## src/rtl/tetron_collide.sv

```systemverilog
// tetron_collide: checks the four blocks of a falling piece against the playfield.
//
// A check is started by req in IDLE. Each of the four blocks is classified in turn
// (one per ISSUE cycle) as a wall hit, a floor hit, above the board, or an in-board
// cell whose playfield row is read. Read data returns one cycle later and is
// evaluated alongside the next block (block 3's read is evaluated in DRAIN).
//
// Ports:
//   clk                      clock, rising edge
//   rst                      synchronous active-high reset
//   req                      start a check (sampled only in IDLE)
//   origin_row / origin_col  piece origin (row 0 is the top row)
//   blkN_voffset/hoffset     two's-complement block offsets, N = 1..4
//   rd_en / rd_row           playfield read strobe and row address
//   rd_data                  row occupancy, valid the cycle after rd_en
//   busy                     check in progress
//   done                     one-cycle pulse, result valid
//   collision / hit_mask     result; held until the next accepted req
//
// Configuration:
//   TETRON_COLLIDE_EARLY_EXIT_EN  when defined, the first detected hit ends the check.

module tetron_collide (
  input  logic       clk,
  input  logic       rst,
  input  logic       req,
  input  logic [4:0] origin_row,
  input  logic [3:0] origin_col,
  input  logic [4:0] blk1_voffset,
  input  logic [4:0] blk1_hoffset,
  input  logic [4:0] blk2_voffset,
  input  logic [4:0] blk2_hoffset,
  input  logic [4:0] blk3_voffset,
  input  logic [4:0] blk3_hoffset,
  input  logic [4:0] blk4_voffset,
  input  logic [4:0] blk4_hoffset,
  output logic       rd_en,
  output logic [4:0] rd_row,
  input  logic [9:0] rd_data,
  output logic       busy,
  output logic       done,
  output logic       collision,
  output logic [3:0] hit_mask
);

`ifdef TETRON_COLLIDE_EARLY_EXIT_EN
  localparam bit EarlyExit = 1'b1;
`else
  localparam bit EarlyExit = 1'b0;
`endif

  typedef enum logic [1:0] {StIdle, StIssue, StDrain, StDone} state_e;

  state_e      state_q, state_d;
  logic [1:0]  idx_q, idx_d;
  logic [4:0]  org_row_q;
  logic [3:0]  org_col_q;
  logic [4:0]  voff_q [4];
  logic [4:0]  hoff_q [4];
  logic [3:0]  mask_q, mask_d;
  logic        coll_q, coll_d;
  logic        busy_q, busy_d;
  logic        done_q, done_d;
  // Outstanding read: which block it belongs to and which column to test.
  logic        pend_q, pend_d;
  logic [1:0]  pend_idx_q, pend_idx_d;
  logic [3:0]  pend_col_q, pend_col_d;

  logic              accept;
  logic signed [5:0] row_s, col_s;
  logic              cls_wall, cls_floor, cls_read, cur_hit;
  logic [15:0]       rd_ext;
  logic              rd_hit;
  logic [3:0]        rd_hit_vec, cur_hit_vec;

  assign accept = (state_q == StIdle) && req;

  // Absolute position of the current block, 6-bit signed.
  always_comb begin
    row_s = $signed({1'b0, org_row_q}) + $signed({voff_q[idx_q][4], voff_q[idx_q]});
    col_s = $signed({2'b00, org_col_q}) + $signed({hoff_q[idx_q][4], hoff_q[idx_q]});
  end

  assign cls_wall  = (col_s < 6'sd0) || (col_s > 6'sd9);
  assign cls_floor = !cls_wall && (row_s > 6'sd19);
  assign cls_read  = !cls_wall && !cls_floor && (row_s >= 6'sd0);
  assign cur_hit   = cls_wall || cls_floor;

  assign rd_ext      = {6'd0, rd_data};
  assign rd_hit      = pend_q && rd_ext[pend_col_q];
  assign rd_hit_vec  = rd_hit ? (4'b0001 << pend_idx_q) : 4'b0000;
  assign cur_hit_vec = cur_hit ? (4'b0001 << idx_q) : 4'b0000;

  always_comb begin
    state_d    = state_q;
    idx_d      = idx_q;
    mask_d     = mask_q;
    coll_d     = coll_q;
    busy_d     = busy_q;
    done_d     = 1'b0;
    pend_d     = 1'b0;
    pend_idx_d = pend_idx_q;
    pend_col_d = pend_col_q;
    rd_en      = 1'b0;
    rd_row     = 5'd0;
    unique case (state_q)
      StIdle: begin
        if (req) begin
          state_d = StIssue;
          idx_d   = 2'd0;
          mask_d  = 4'b0000;
          coll_d  = 1'b0;
          busy_d  = 1'b1;
        end
      end
      StIssue: begin
        // With early exit, a read hit landing this cycle stops any further reads.
        if (cls_read && !(EarlyExit && rd_hit)) begin
          rd_en      = 1'b1;
          rd_row     = row_s[4:0];
          pend_d     = 1'b1;
          pend_idx_d = idx_q;
          pend_col_d = col_s[3:0];
        end
        mask_d = mask_q | cur_hit_vec | rd_hit_vec;
        if (EarlyExit && (cur_hit || rd_hit)) begin
          state_d = StDone;
          idx_d   = 2'd0;
          done_d  = 1'b1;
          coll_d  = 1'b1;
          busy_d  = 1'b0;
          pend_d  = 1'b0;
        end else if (idx_q == 2'd3) begin
          state_d = StDrain;
          idx_d   = 2'd0;
        end else begin
          idx_d = idx_q + 2'd1;
        end
      end
      StDrain: begin
        mask_d  = mask_q | rd_hit_vec;
        state_d = StDone;
        done_d  = 1'b1;
        coll_d  = |mask_d;
        busy_d  = 1'b0;
      end
      StDone: begin
        state_d = StIdle;
        idx_d   = 2'd0;
      end
      default: state_d = StIdle;
    endcase
  end

  always_ff @(posedge clk) begin
    if (rst) begin
      state_q    <= StIdle;
      idx_q      <= 2'd0;
      mask_q     <= 4'b0000;
      coll_q     <= 1'b0;
      busy_q     <= 1'b0;
      done_q     <= 1'b0;
      pend_q     <= 1'b0;
      pend_idx_q <= 2'd0;
      pend_col_q <= 4'd0;
    end else begin
      state_q    <= state_d;
      idx_q      <= idx_d;
      mask_q     <= mask_d;
      coll_q     <= coll_d;
      busy_q     <= busy_d;
      done_q     <= done_d;
      pend_q     <= pend_d;
      pend_idx_q <= pend_idx_d;
      pend_col_q <= pend_col_d;
    end
  end

  // Operand capture needs no reset: only used after an accepted req.
  always_ff @(posedge clk) begin
    if (accept && !rst) begin
      org_row_q <= origin_row;
      org_col_q <= origin_col;
      voff_q[0] <= blk1_voffset;
      hoff_q[0] <= blk1_hoffset;
      voff_q[1] <= blk2_voffset;
      hoff_q[1] <= blk2_hoffset;
      voff_q[2] <= blk3_voffset;
      hoff_q[2] <= blk3_hoffset;
      voff_q[3] <= blk4_voffset;
      hoff_q[3] <= blk4_hoffset;
    end
  end

  assign busy      = busy_q;
  assign done      = done_q;
  assign collision = coll_q;
  assign hit_mask  = mask_q;

endmodule

```

## config.mk

```make
export PLATFORM = asap7
export DESIGN_NAME = tetron_collide
export DESIGN_NICKNAME = d
export VERILOG_FILES = /design/src/rtl/tetron_collide.sv
export SDC_FILE = /design/constraint.sdc
export NUM_CORES = 1
export LEC_CHECK = 0
export ABC_AREA = 1
export BUFFER_PORTS_ARGS = -buffer_cell BUFx2_ASAP7_75t_R
export CORE_ASPECT_RATIO = 0.9
export CORE_UTILIZATION = 62
export CORNER = WC
export DETAILED_ROUTE_END_ITERATION = 12
export GPL_TIMING_DRIVEN = 0
export HOLD_SLACK_MARGIN = 2.0
export PLACE_DENSITY = 0.9
export SYNTH_ARGS = -nofsm -noshare
export SYNTH_HDL_FRONTEND = slang
export SYNTH_SLANG_ARGS = --single-unit
```

## constraint.sdc

```tcl
# times in ps, capacitances in fF
create_clock -name clk -period 1475 [get_ports clk]
set_input_delay 221.25 -clock clk [delete_from_list [all_inputs] [get_ports clk]]
set_output_delay 221.25 -clock clk [all_outputs]
set_load 2 [all_outputs]
```

Word-level counts from Yosys, hierarchy flattened
Memories as Yosys holds them, arrays and structs flattened. A register that Yosys moved wholly into a read port is not among the register bits.
Index checks and enable logic that the tools add are counted.
- add/subtract/negate cells: 3
- magnitude comparators: 5
- divide/modulo/power cells: 0
- bitwise gates (word level): 3
- reductions and logical operators: 21
- shift-type cells: 2
- multiplexer cells: 27
- equal/unequal tests: 6
- multiply operators: 0
- operator list (cell ; count):
    2-to-1 mux 2 bit ; 8
    2-to-1 mux 4 bit ; 3
    bitwise OR 4 bit ; 3
    case mux 4 bit (3 select lines) ; 1
    2-to-1 mux 5 bit ; 2
    AND reduction 2 bit ; 5
    2-to-1 mux 1 bit ; 8
    case mux 2 bit (4 select lines) ; 1
    left shift 1 x 2 -> 4 bit (first input constant) ; 2
    adder 5 x 5 -> 6 bit ; 1
    adder 6 x 5 -> 6 bit ; 1
    equality test 2 bit (second input constant) ; 3
    >= comparator 6 x 1 -> 1 bit (second input constant) ; 1
    > comparator 6 x 5 -> 1 bit (second input constant) ; 1
    > comparator 6 bit (second input constant) ; 1
    logical AND 1 bit ; 6
    < comparator 6 x 1 -> 1 bit (second input constant) ; 1
    case mux 2 bit (3 select lines) ; 1
    nonzero test 3 bit ; 2
    < comparator 4 x 5 -> 1 bit (second input constant) ; 1
    binary-select mux 1 bit (select 4 bit) ; 1
    inequality test 2 bit (second input constant) ; 2
    case mux 1 bit (2 select lines) ; 2
    OR reduction 4 bit ; 1
    6 further kinds ; 9
- logic and storage cells: 80
- bits in registers: 27
- ROM bits: 0
- bits in writable memories: 40
- latch bits: 0
- memories: 2
- memories (name ; depth ; width ; rd ports ; clocked after memory_dff ; write ports ; RTL line ; source):
    hoff_q ; 4 ; 5 ; 1 ; 1 ; 4 ; 59 ; logic [4:0] hoff_q [4];
    voff_q ; 4 ; 5 ; 1 ; 1 ; 4 ; 58 ; logic [4:0] voff_q [4];

Depth between registers and ports, before layout
Gate-level depths: netlist of the first run.
- depth after elaboration: 10
- depth in mapped cells: 17
- mapped depth without buffers: 15

Least setup slack after synthesis of the first run
OpenSTA, ideal clock, no wires.
- kind: reg-to-output
- start point: reg with a tool-made name
- end point: out rd_row[0]
- stages on the path, launching flop included: 18
- path slack: 547.2 ps
- path buffers: 4
- arrival: 706.5 ps
- path through: DFFHQNx1 > BUFx6f > BUFx4f > BUFx4f > AO21x1 > AO21x1 > AND2x2 > NOR2x1 > FAx1 > FAx1 > NOR2x1 > INVx1 > OAI21x1 > OAI21x1 > AOI21x1 > BUFx6f > NAND2x2 > NOR3x1
- RTL lines (item ; RTL line ; source):
    end: declaration ; 38 ; output logic [4:0] rd_row,

==> run_results.csv, run 1 <==
group,metric,value,unit
critical_path,cp-start-kind,"register",
critical_path,crit_chain,"BUFx6f > BUFx4f > BUFx4f > AO21x1 > AO21x1 > AND2x2 > NOR2x1 > FAx1 > FAx1 > NOR2x1 > INVx1 > OAI21x1 > OAI21x1 > AOI21x1 > BUFx6f > NAND2x2 > NOR3x1 > BUFx2",
critical_path,required,1254,ps
routing,vias,4126,
clocking,htreeDepth,3,
routing,wirelength,1.06,mm
power,pwr_density_cell,2200,nW/um^2
floorplan,start_util,64.2,%
min_path,holdPathStages,2,
yosys,synthTopCellsByArea,"DFFHQNx1 (34%), NOR2x1 (15%), AO21x1 (10%)",
clocking,root_buffer,"BUFx2",
clocking,path_clk_slew,65,ps
cells_and_area,drive_above_1_share,28.4,%
critical_path,crit_arrival,921,ps
placement,port_buffers,73,
yosys,syn_area,58.4,sq um
clocking,cts_hold_buffers,0,
critical_path,reg2regPathDepth,17,
critical_path,cp_max_fo,10,
power,p_leak,789,nW
routing,routed_via_density,6.49,
routing,drc_errors,0,
grt,grt_pass1_vias,4090,
cells_and_area,area_growth,17.5,%
grt,grt_use_total,10.1,%
placement,dpl.hpwl,838,um
routing,wire_per_inst,1.66,um
floorplan,core,90.9,sq um
yosys,synth_cells,481,
clocking,cts_resized,0,
placement,postPlaceCellArea,65.7,sq um
sta,tns,0,ps
floorplan,chipWidth,12.2,um
yosys,synth_top_flop_cell,"DFFHQNx1",
cells_and_area,fillers,474,
grt,grt_pass1_wl,1.79,mm
job,cap_violations,0,
critical_path,regToRegSetupSlack,670,ps
run_status,status,"completed",
yosys,synthArstFlopShare,0,%
clocking,cts_tree,"built",
clocking,clock-sinks,69,
cells_and_area,most-common-layout-cells,"BUFx2 (99), NOR2x1 (97), DFFHQNx1 (69)",
sta,tightest_slew,163,ps
yosys,syn_nets,545,
routing,postRouteAntennaNets,0,
clocking,cts_inserted_buffers,9,
sta,skew,11.5,ps
min_path,hold_path.class,"reg -> reg",
critical_path,critical_path.slowest_cell,"FAx1",
sta,final.period_utilization,77.5,%
yosys,syn_area_per_cell,0.121,sq um
sta,post-route-min-period,1143,ps
sta,setup_viol,0,
floorplan,die-height,11.2,um
clocking,clockBufferDepth,2,
yosys,yosysWarningCount,1,
floorplan,dieArea,137,sq um
floorplan,io_pins,75,
sta,rsz0062_at_grt,"no",
sta,hold_violations,0,
sta,relSlewSlack,49.1,%
placement,place.gp.congestion,0.531,
yosys,synth_top_area_share,34.4,%
critical_path,criticalPathCategory,"reg -> out",
sta,slew_viol_final,0,
routing,drt_iter0_markers,48,
cells_and_area,final_core_util,75.5,%
yosys,yosysTopAreaCell,"DFFHQNx1",
power,vdd_drop_max,805,uV
grt,grt_max_degree,16,
yosys,ys_types,30,
floorplan,row_count,33,
cells_and_area,layout.nets,629,
clocking,clk_latency,104,ps
sta,max_freq,875,MHz
yosys,ys_ff_latch,69,
cells_and_area,final_area,68.7,sq um
cells_and_area,antenna_cells,0,
critical_path,cpPeakStageDelay,133,ps
cells_and_area,final_common_cell,"BUFx2",
critical_path,crit_path_end_kind,"output port",
grt,grt-ovfl-total,0,
routing,firstDrtPassIters,3,
yosys,synth-seq-area-share,34.4,%
clocking,post-cts-setup-buffers,0,
==> report_power, final <==
group	leakage [nW]	switching, W	internal (W)
sequential	200	0.00000607	0.0000532
clock	38.9	0.0000195	0.0000180
combinational	549	0.0000294	0.0000239
==> final timing paths <==
check                  start             to
setup / recovery    register      rd_row[0]
hold / removal    state_q[1]           done
setup reg to reg    register  pend_col_q[2]
hold reg to reg   state_q[1]           done
==> routing by layer <==
metal	up-vias	GRT usage (%)	share of wire (%)	wire, um
M7	-	0	0	0
M6	0	0	0	0
M5	0	3.50	4.1	43
M4	41	3.92	11	114
M3	202	20.3	48	508
M2	2162	21.5	37	389
M1	1721	-	-	-
==> cell type report <==
class | count | area [sq um] | area share (%)
multi-input cells | 331 | 33.4 | 48.6
flip-flops and latches | 69 | 20.1 | 29.3
repair buffers | 73 | 5.32 | 7.75
inverters | 55 | 2.54 | 3.70
plain buffers | 26 | 2.41 | 3.50
well taps | 66 | 1.92 | 2.80
clock buffers | 11 | 1.53 | 2.23
clock inverters | 5 | 1.46 | 2.12
==> cell usage after synthesis, drive strengths merged, types with 2 or more instances <==
master  count
BUF        26
AOI21      33
NOR2       99
INV        55
NAND3       9
XNOR2       2
OA211       3
NOR3        2
OR3         2
DFFHQN     69
NAND2      21
OA21       11
FA          2
OAI21      43
XOR2        4
OR2         7
AND2       13
AO21       67
AND3        9
==> worst max-delay path: cells and delay by family (launching register included) <==
kind,cells,cell delay (ps)
buf+inv,6,235
simple gates,5,158
compound gates,5,122
flops,1,93
fa+ha+maj,2,205
==> metrics by stage <==
step / setup WS (ps) / total power, W / cells / hold WS, ps
floorplan: 547 / 0.000107 / 481 / 95.0
global placement: 470 / 0.000113 / 620 / 98.1
detailed placement: 457 / 0.000115 / 620 / 99.9
CTS: 323 / 0.000151 / 636 / 98.8
global route: 276 / 0.000156 / 636 / 102
finish: 332 / 0.000151 / 636 / 97.8
==> kinds of logic (layout without fill, tap and decap cells) <==
kind of cell / after synthesis / after routing / synth area share (%)
adder cells (fa/ha/maj): 2 / 2 / 0.699
flip-flops: 69 / 69 / 34.4
AO/OA/AOI/OAI: 160 / 160 / 28.5
buffers and inverters: 81 / 170 / 8.46
XOR/XNOR: 6 / 6 / 1.65
AND/OR/NAND/NOR: 163 / 163 / 26.2
==> state kept, by name (all words and copies together), names as in the netlist, named ones only <==
name and flops:
hoff_q 20, voff_q 20, org_row_q 5, hit_mask 4, org_col_q 4, pend_col_q 4
idx_q 2, pend_idx_q 2, state_q 2, busy 1, collision 1, done 1
pend_q 1
(Power assumes the default switching activity.)
==> inputs of run 2 (changes only) <==
Settings changed: ABC_AREA 1 to 0, CORE_UTILIZATION 62 to 57, PLACE_DENSITY 0.9 to 0.84.
Clock period 1475 ps to 1090 ps, I/O delays scaled along.
==> run 2 against run 1 <==
Die area shrank 0.88%. Critical path depth decreased by 1. Routed wire length is 8.5% lower. Design area down 8.5%. Critical endpoint is now rd_row[1].
==> run_results.csv, run 2 <==
group,metric,value,unit
cells_and_area,layout.nets,573,
sta,rsz0062_at_grt,"no",
job,cap_violations,0,
routing,vias,3855,
yosys,synth_common_cells,"AO21x1 (78), DFFHQNx1 (69), NOR2x1 (60)",
critical_path,reg2regPathDepth,17,
routing,routed_via_density,6.65,
critical_path,criticalPathCategory,"reg -> out",
critical_path,regToRegSetupSlack,269,ps
yosys,synth_top_flop_cell,"DFFHQNx1",
yosys,yosysMostFrequentCell,"AO21x1",
sta,skew,9.90,ps
floorplan,die-height,11.2,um
yosys,ys_types,36,
critical_path,reg2reg_to,"pend_idx_q[0]",
critical_path,critical_path.slowest_cell,"DFFHQNx1",
floorplan,row_count,33,
grt,grt_pass1_vias,3777,
yosys,synthTopCellsByArea,"DFFHQNx1 (38%), AO21x1 (13%), NOR2x1 (9.9%)",
clocking,clockBufferDepth,2,
yosys,ys_ff_latch,69,
floorplan,core,90.5,sq um
sta,tns,0,ps
power,p_leak,732,nW
critical_path,cp-start-kind,"register",
grt,grt_use_total,9.07,%
clocking,root_buffer,"BUFx2",
floorplan,chipWidth,12.2,um
critical_path,crit_arrival,877,ps
routing,wl_m2,371,um
cells_and_area,fillers,491,
grt,grt_max_degree,13,
sta,slew_viol_final,0,
yosys,syn_area_per_cell,0.125,sq um
yosys,synth_top_area_share,37.9,%
sta,setup_viol,0,
floorplan,dieArea,136,sq um
routing,firstDrtPassIters,3,
min_path,hold_path_end,"hoff_q[0][2]",
placement,dpl.hpwl,768,um
min_path,holdPathStages,2,
cells_and_area,final_area,62.8,sq um
min_path,hp-start,"blk1_hoffset[2]",
sta,final.setup.worst_slack,49.7,ps
placement,pre_cts_ws,103,ps
clocking,clk_latency,98,ps
critical_path,crit_path_end_kind,"output port",
grt,grt-ovfl-total,0,
cells_and_area,area_growth,18.2,%
cells_and_area,reg_top3,"hoff_q: 20 flops, voff_q: 20 flops, org_row_q: 5 flops",
routing,wl_m4,116,um
routing,wirelength,966,um
sta,post-route-min-period,1040,ps
routing,wire_per_inst,1.67,um
clocking,path_clk_slew,58,ps
yosys,yosysTopAreaCell,"DFFHQNx1",
routing,postRouteAntennaNets,0,
critical_path,cp_max_fo,19,
sta,hold_violations,0,
critical_path,crit_chain,"BUFx2 > AND2x2 > AO21x1 > OR2x2 > OA21x2 > NOR2x1 > FAx1 > FAx1 > XNOR2x2 > XNOR2x2 > AO21x1 > AND2x2 > AND3x1 > OA21x2 > BUFx6f > AND3x1 > BUFx2",
clocking,cts_inserted_buffers,9,
yosys,synth-seq-area-share,37.9,%
routing,dr_wl_m3,441,um
critical_path,cpPeakStageDelay,94,ps
cells_and_area,drive_above_1_share,39.9,%
sta,relSlewSlack,63.7,%
cells_and_area,antenna_cells,0,
yosys,synthArstFlopShare,0,%
min_path,hold_path.class,"in -> reg",
run_status,status,"completed",
critical_path,required,927,ps
clocking,cts_tree,"built",
routing,drc_errors,0,
floorplan,start_util,58.8,%
placement,place.gp.congestion,0.531,
cells_and_area,most-common-layout-cells,"BUFx2 (105), AO21x1 (78), DFFHQNx1 (69)",
sta,final.period_utilization,95.4,%
yosys,synth_cells,424,
cells_and_area,final_common_cell,"BUFx2",
placement,postPlaceCellArea,60.5,sq um
sta,tightest_slew,116,ps
yosys,syn_area,53.1,sq um
sta,max_freq,961,MHz
grt,grt_pass1_wl,1.60,mm
clocking,clock-sinks,69,
clocking,cts_resized,0,
power,pwr_density_cell,3370,nW/um^2
routing,topRoutingLayerUsed,"M5",
yosys,yosysWarningCount,1,
clocking,htreeDepth,3,
power,vdd_drop_max,1110,uV
placement,port_buffers,74,
yosys,syn_nets,488,
floorplan,io_pins,75,
routing,drt_iter0_markers,84,
-- run 2: cell type report --
cell class | count | area, sq um | share of cell area, %
Buffer | 26 | 2.14 | 3.41
Clock buffer | 15 | 2.26 | 3.60
Sequential cell | 69 | 20.1 | 32.0
Tap cell | 66 | 1.92 | 3.06
Multi-Input combinational cell | 288 | 29.1 | 46.3
Clock inverter | 1 | 0.102 | 0.162
Timing Repair Buffer | 75 | 5.47 | 8.70
Inverter | 40 | 1.75 | 2.78
-- run 2: report_power, final --
part	internal [W]	switching (W)	total [W]
sequential	0.0000742	0.00000842	0.0000828
clock	0.0000317	0.0000219	0.0000536
combinational	0.0000434	0.0000314	0.0000753
total	0.000149	0.0000617	0.000212
-- run 2: routing by layer --
metal / up-vias / global-route usage (%)
M7: - / 0
M6: 0 / 0
M5: 0 / 2.92
M4: 32 / 3.59
M3: 226 / 17.9
M2: 2014 / 19.9
M1: 1583 / -
-- run 2: kinds of logic (layout without fill, tap and decap cells) --
family	after synthesis	after routing	synth area share, %
xor gates and xnor gates	14	14	4.22
buffers and inverters	67	157	7.46
adders and majority gates	3	3	1.02
DFF	69	69	37.9
and+or+nand+nor	136	136	22.9
AOI/OAI and AO/OA	135	135	26.5
-- run 2: worst max-delay path: cells and delay by family (launching register included) --
family | cells | cell delay (ps)
simple gates | 6 | 209
buf+inv | 3 | 137
compound gates | 4 | 130
xor+xnor | 2 | 112
fa+ha+maj | 2 | 94
flops | 1 | 94
-- run 2: per-stage QoR --
stage | util, % | hold slack (ps) | instances | power, W
after global routing | 69.5 | 77.5 | 580 | 0.000218
final | 69.5 | 87.6 | 580 | 0.000212
after detailed placement | 66.8 | 96.8 | 564 | 0.000161
after floorplan | - | 92.1 | 424 | 0.000149
after global placement | 66.8 | 96.7 | 564 | 0.000159
after CTS | 69.5 | 85.7 | 581 | 0.000212
-- run 2: how the worst max path moves through the flow --
stage,cells past startpoint,slack [ps],from,endpoint
floorplan,17,175,register,rd_row[0]
global placement,18,111,register,rd_en
detailed placement,18,103,register,rd_row[4]
CTS,18,12,register,rd_row[4]
global route,17,12,register,rd_row[4]
finish,17,50,register,rd_row[1]
-- run 2: timing repair --
item / in CTS / in global routing
endpoints found under the setup margin: 6 / 6
hold endpoints to repair: 0 / 0
setup buffers: 1 / 0
hold buffers: 0 / 0
==> inputs of run 3 (changes only) <==
Settings changed: MAX_ROUTING_LAYER set to M5.
==> run 3 against run 2 <==
Combinational power barely moved. Sequential power barely moved. First-iteration DRC count fell by 2.4%. Die area did not move. Sequential share of layout area did not move. Global-route usage rose by 2.7 points. Power barely moved. Final cell count did not move. Critical path type unchanged.
==> run_results.csv, run 3 (synthesis gave the netlist of run 2 again) <==
group,metric,value,unit
grt,grt_pass1_vias,3758,
routing,vias,3804,
clocking,root_buffer,"BUFx2",
critical_path,path_delay_family,"simple AND/OR/NAND/NOR gates",
sta,slew_viol_final,0,
critical_path,critPathBufInv,3,
grt,use_m2,20.6,%
critical_path,regToRegSetupSlack,268,ps
cells_and_area,drive_above_1_share,39.9,%
min_path,holdPathStages,2,
routing,firstDrtPassIters,3,
min_path,hold_path_end,"voff_q[1][2]",
clocking,cts_inserted_buffers,9,
cells_and_area,final_common_cell,"BUFx2",
routing,wire_per_inst,1.67,um
clocking,clock-sinks,69,
clocking,htreeDepth,3,
clocking,cts_tree,"built",
critical_path,cp_max_fo,19,
critical_path,cpPeakStageDelay,94,ps
sta,tns,0,ps
floorplan,dieArea,136,sq um
sta,final.period_utilization,95.6,%
critical_path,crit_chain,"BUFx2 > AND2x2 > AO21x1 > OR2x2 > OA21x2 > NOR2x1 > FAx1 > FAx1 > XNOR2x2 > XNOR2x2 > AO21x1 > AND2x2 > AND3x1 > OA21x2 > BUFx6f > AND3x1 > BUFx2",
routing,drt_iter0_markers,82,
floorplan,row_count,33,
sta,hold_violations,0,
sta,max_freq,959,MHz
placement,port_buffers,74,
sta,skew,10.3,ps
placement,place.gp.congestion,0.556,
grt,use_m3,18.1,%
clocking,clockBufferDepth,2,
cells_and_area,most-common-layout-cells,"BUFx2 (105), AO21x1 (78), DFFHQNx1 (69)",
run_status,status,"completed",
sta,setup_viol,0,
min_path,hp-start,"blk2_voffset[2]",
critical_path,required,927,ps
routing,drc_errors,0,
sta,tightest_slew,115,ps
critical_path,critical_path.slowest_cell,"DFFHQNx1",
sta,post-route-min-period,1042,ps
placement,dpl.hpwl,768,um
critical_path,crit_path_end_kind,"output port",
sta,relSlewSlack,63.9,%
power,p_leak,732,nW
grt,grt_use_total,11.8,%
clocking,path_clk_slew,59,ps
routing,wirelength,967,um
job,cap_violations,0,
critical_path,reg2reg_to,"pend_idx_q[0]",
grt,grt-ovfl-total,0,
routing,postRouteAntennaNets,0,
critical_path,reg2regPathDepth,18,
cells_and_area,final_core_util,69.5,%
cells_and_area,final_area,62.8,sq um
routing,routed_via_density,6.56,
grt,grt_pass1_wl,1.60,mm
min_path,hold_path.class,"in -> reg",
power,pwr_density_cell,3370,nW/um^2
floorplan,chipWidth,12.2,um
clocking,cts_resized,0,
sta,rsz0062_at_grt,"no",
placement,postPlaceCellArea,60.5,sq um
critical_path,criticalPathCategory,"reg -> out",
cells_and_area,antenna_cells,0,
clocking,cts_hold_buffers,0,
floorplan,start_util,58.8,%
cells_and_area,area_growth,18.2,%
floorplan,io_pins,75,
clocking,clk_latency,98,ps
cells_and_area,layout.nets,573,
cells_and_area,reg_top3,"hoff_q: 20 flops, voff_q: 20 flops, org_row_q: 5 flops",
floorplan,die-height,11.2,um
grt,use_m4,2.71,%
critical_path,cp-start-kind,"register",
power,vdd_drop_max,1110,uV
grt,grt.busiest_layer,"M2",
grt,grt_max_degree,13,
floorplan,core,90.5,sq um
critical_path,crit_arrival,879,ps
## run 3: worst max-delay path by stage
stage / slack [ps] / cells past startpoint / end
floorplan: 175 / 17 / rd_row[0]
global placement: 111 / 18 / rd_en
detailed placement: 103 / 18 / rd_row[4]
CTS: 12 / 18 / rd_row[4]
global route: 12 / 17 / rd_row[4]
finish: 48 / 17 / rd_row[4]
## run 3: final cells by class
class | count | area, sq um
Buffer | 26 | 2.14
Multi-Input combinational cell | 288 | 29.1
Fill cell | 491 | 27.6
Timing Repair Buffer | 75 | 5.47
Inverter | 40 | 1.75
Clock inverter | 1 | 0.102
Tap cell | 66 | 1.92
Clock buffer | 15 | 2.26
Sequential cell | 69 | 20.1
## run 3: worst register-to-register path, stage by stage (launching register included)
cell and delay [ps]:
DFFHQNx1 94, BUFx2 70, AND2x2 53, AO21x1 33
OR2x2 35, OA21x2 30, NOR2x1 22, FAx1 43
FAx1 51, XNOR2x2 66, XNOR2x2 47, AO21x1 25
AND2x2 31, AND3x1 35, OA21x2 42, BUFx6f 35
AO21x1 27, OA211x2 38, BUFx3 25
## run 3: timing repair
item                                   CTS  global route
setup buffers                            1             0
endpoints found under the hold margin    0             0
pin swaps                                0             0
setup endpoints to repair                6             6
## run 3: routing by layer
layer | wire length (um) | part of all wire, %
M2 | 394 | 41
M6 | 0 | 0
M3 | 447 | 46
M7 | 0 | 0
M4 | 91 | 9.4
M5 | 33 | 3.4
## run 3: stage by stage
stage                     hold WS, ps  total power (W)  worst slack, ps  instances
final                            87.1         0.000212             47.8        580
after global routing             77.7         0.000218             11.9        580
after CTS                        85.7         0.000212             12.2        581
after detailed placement         96.8         0.000161              103        564
after global placement           96.7         0.000159              111        564
after floorplan                  92.1         0.000149              175        424
## run 3: power by group
part	total (W)	internal [W]	switching, W	leakage, nW
clock network	0.0000537	0.0000317	0.0000220	44.7
logic	0.0000753	0.0000434	0.0000314	487
registers	0.0000828	0.0000742	0.00000841	201
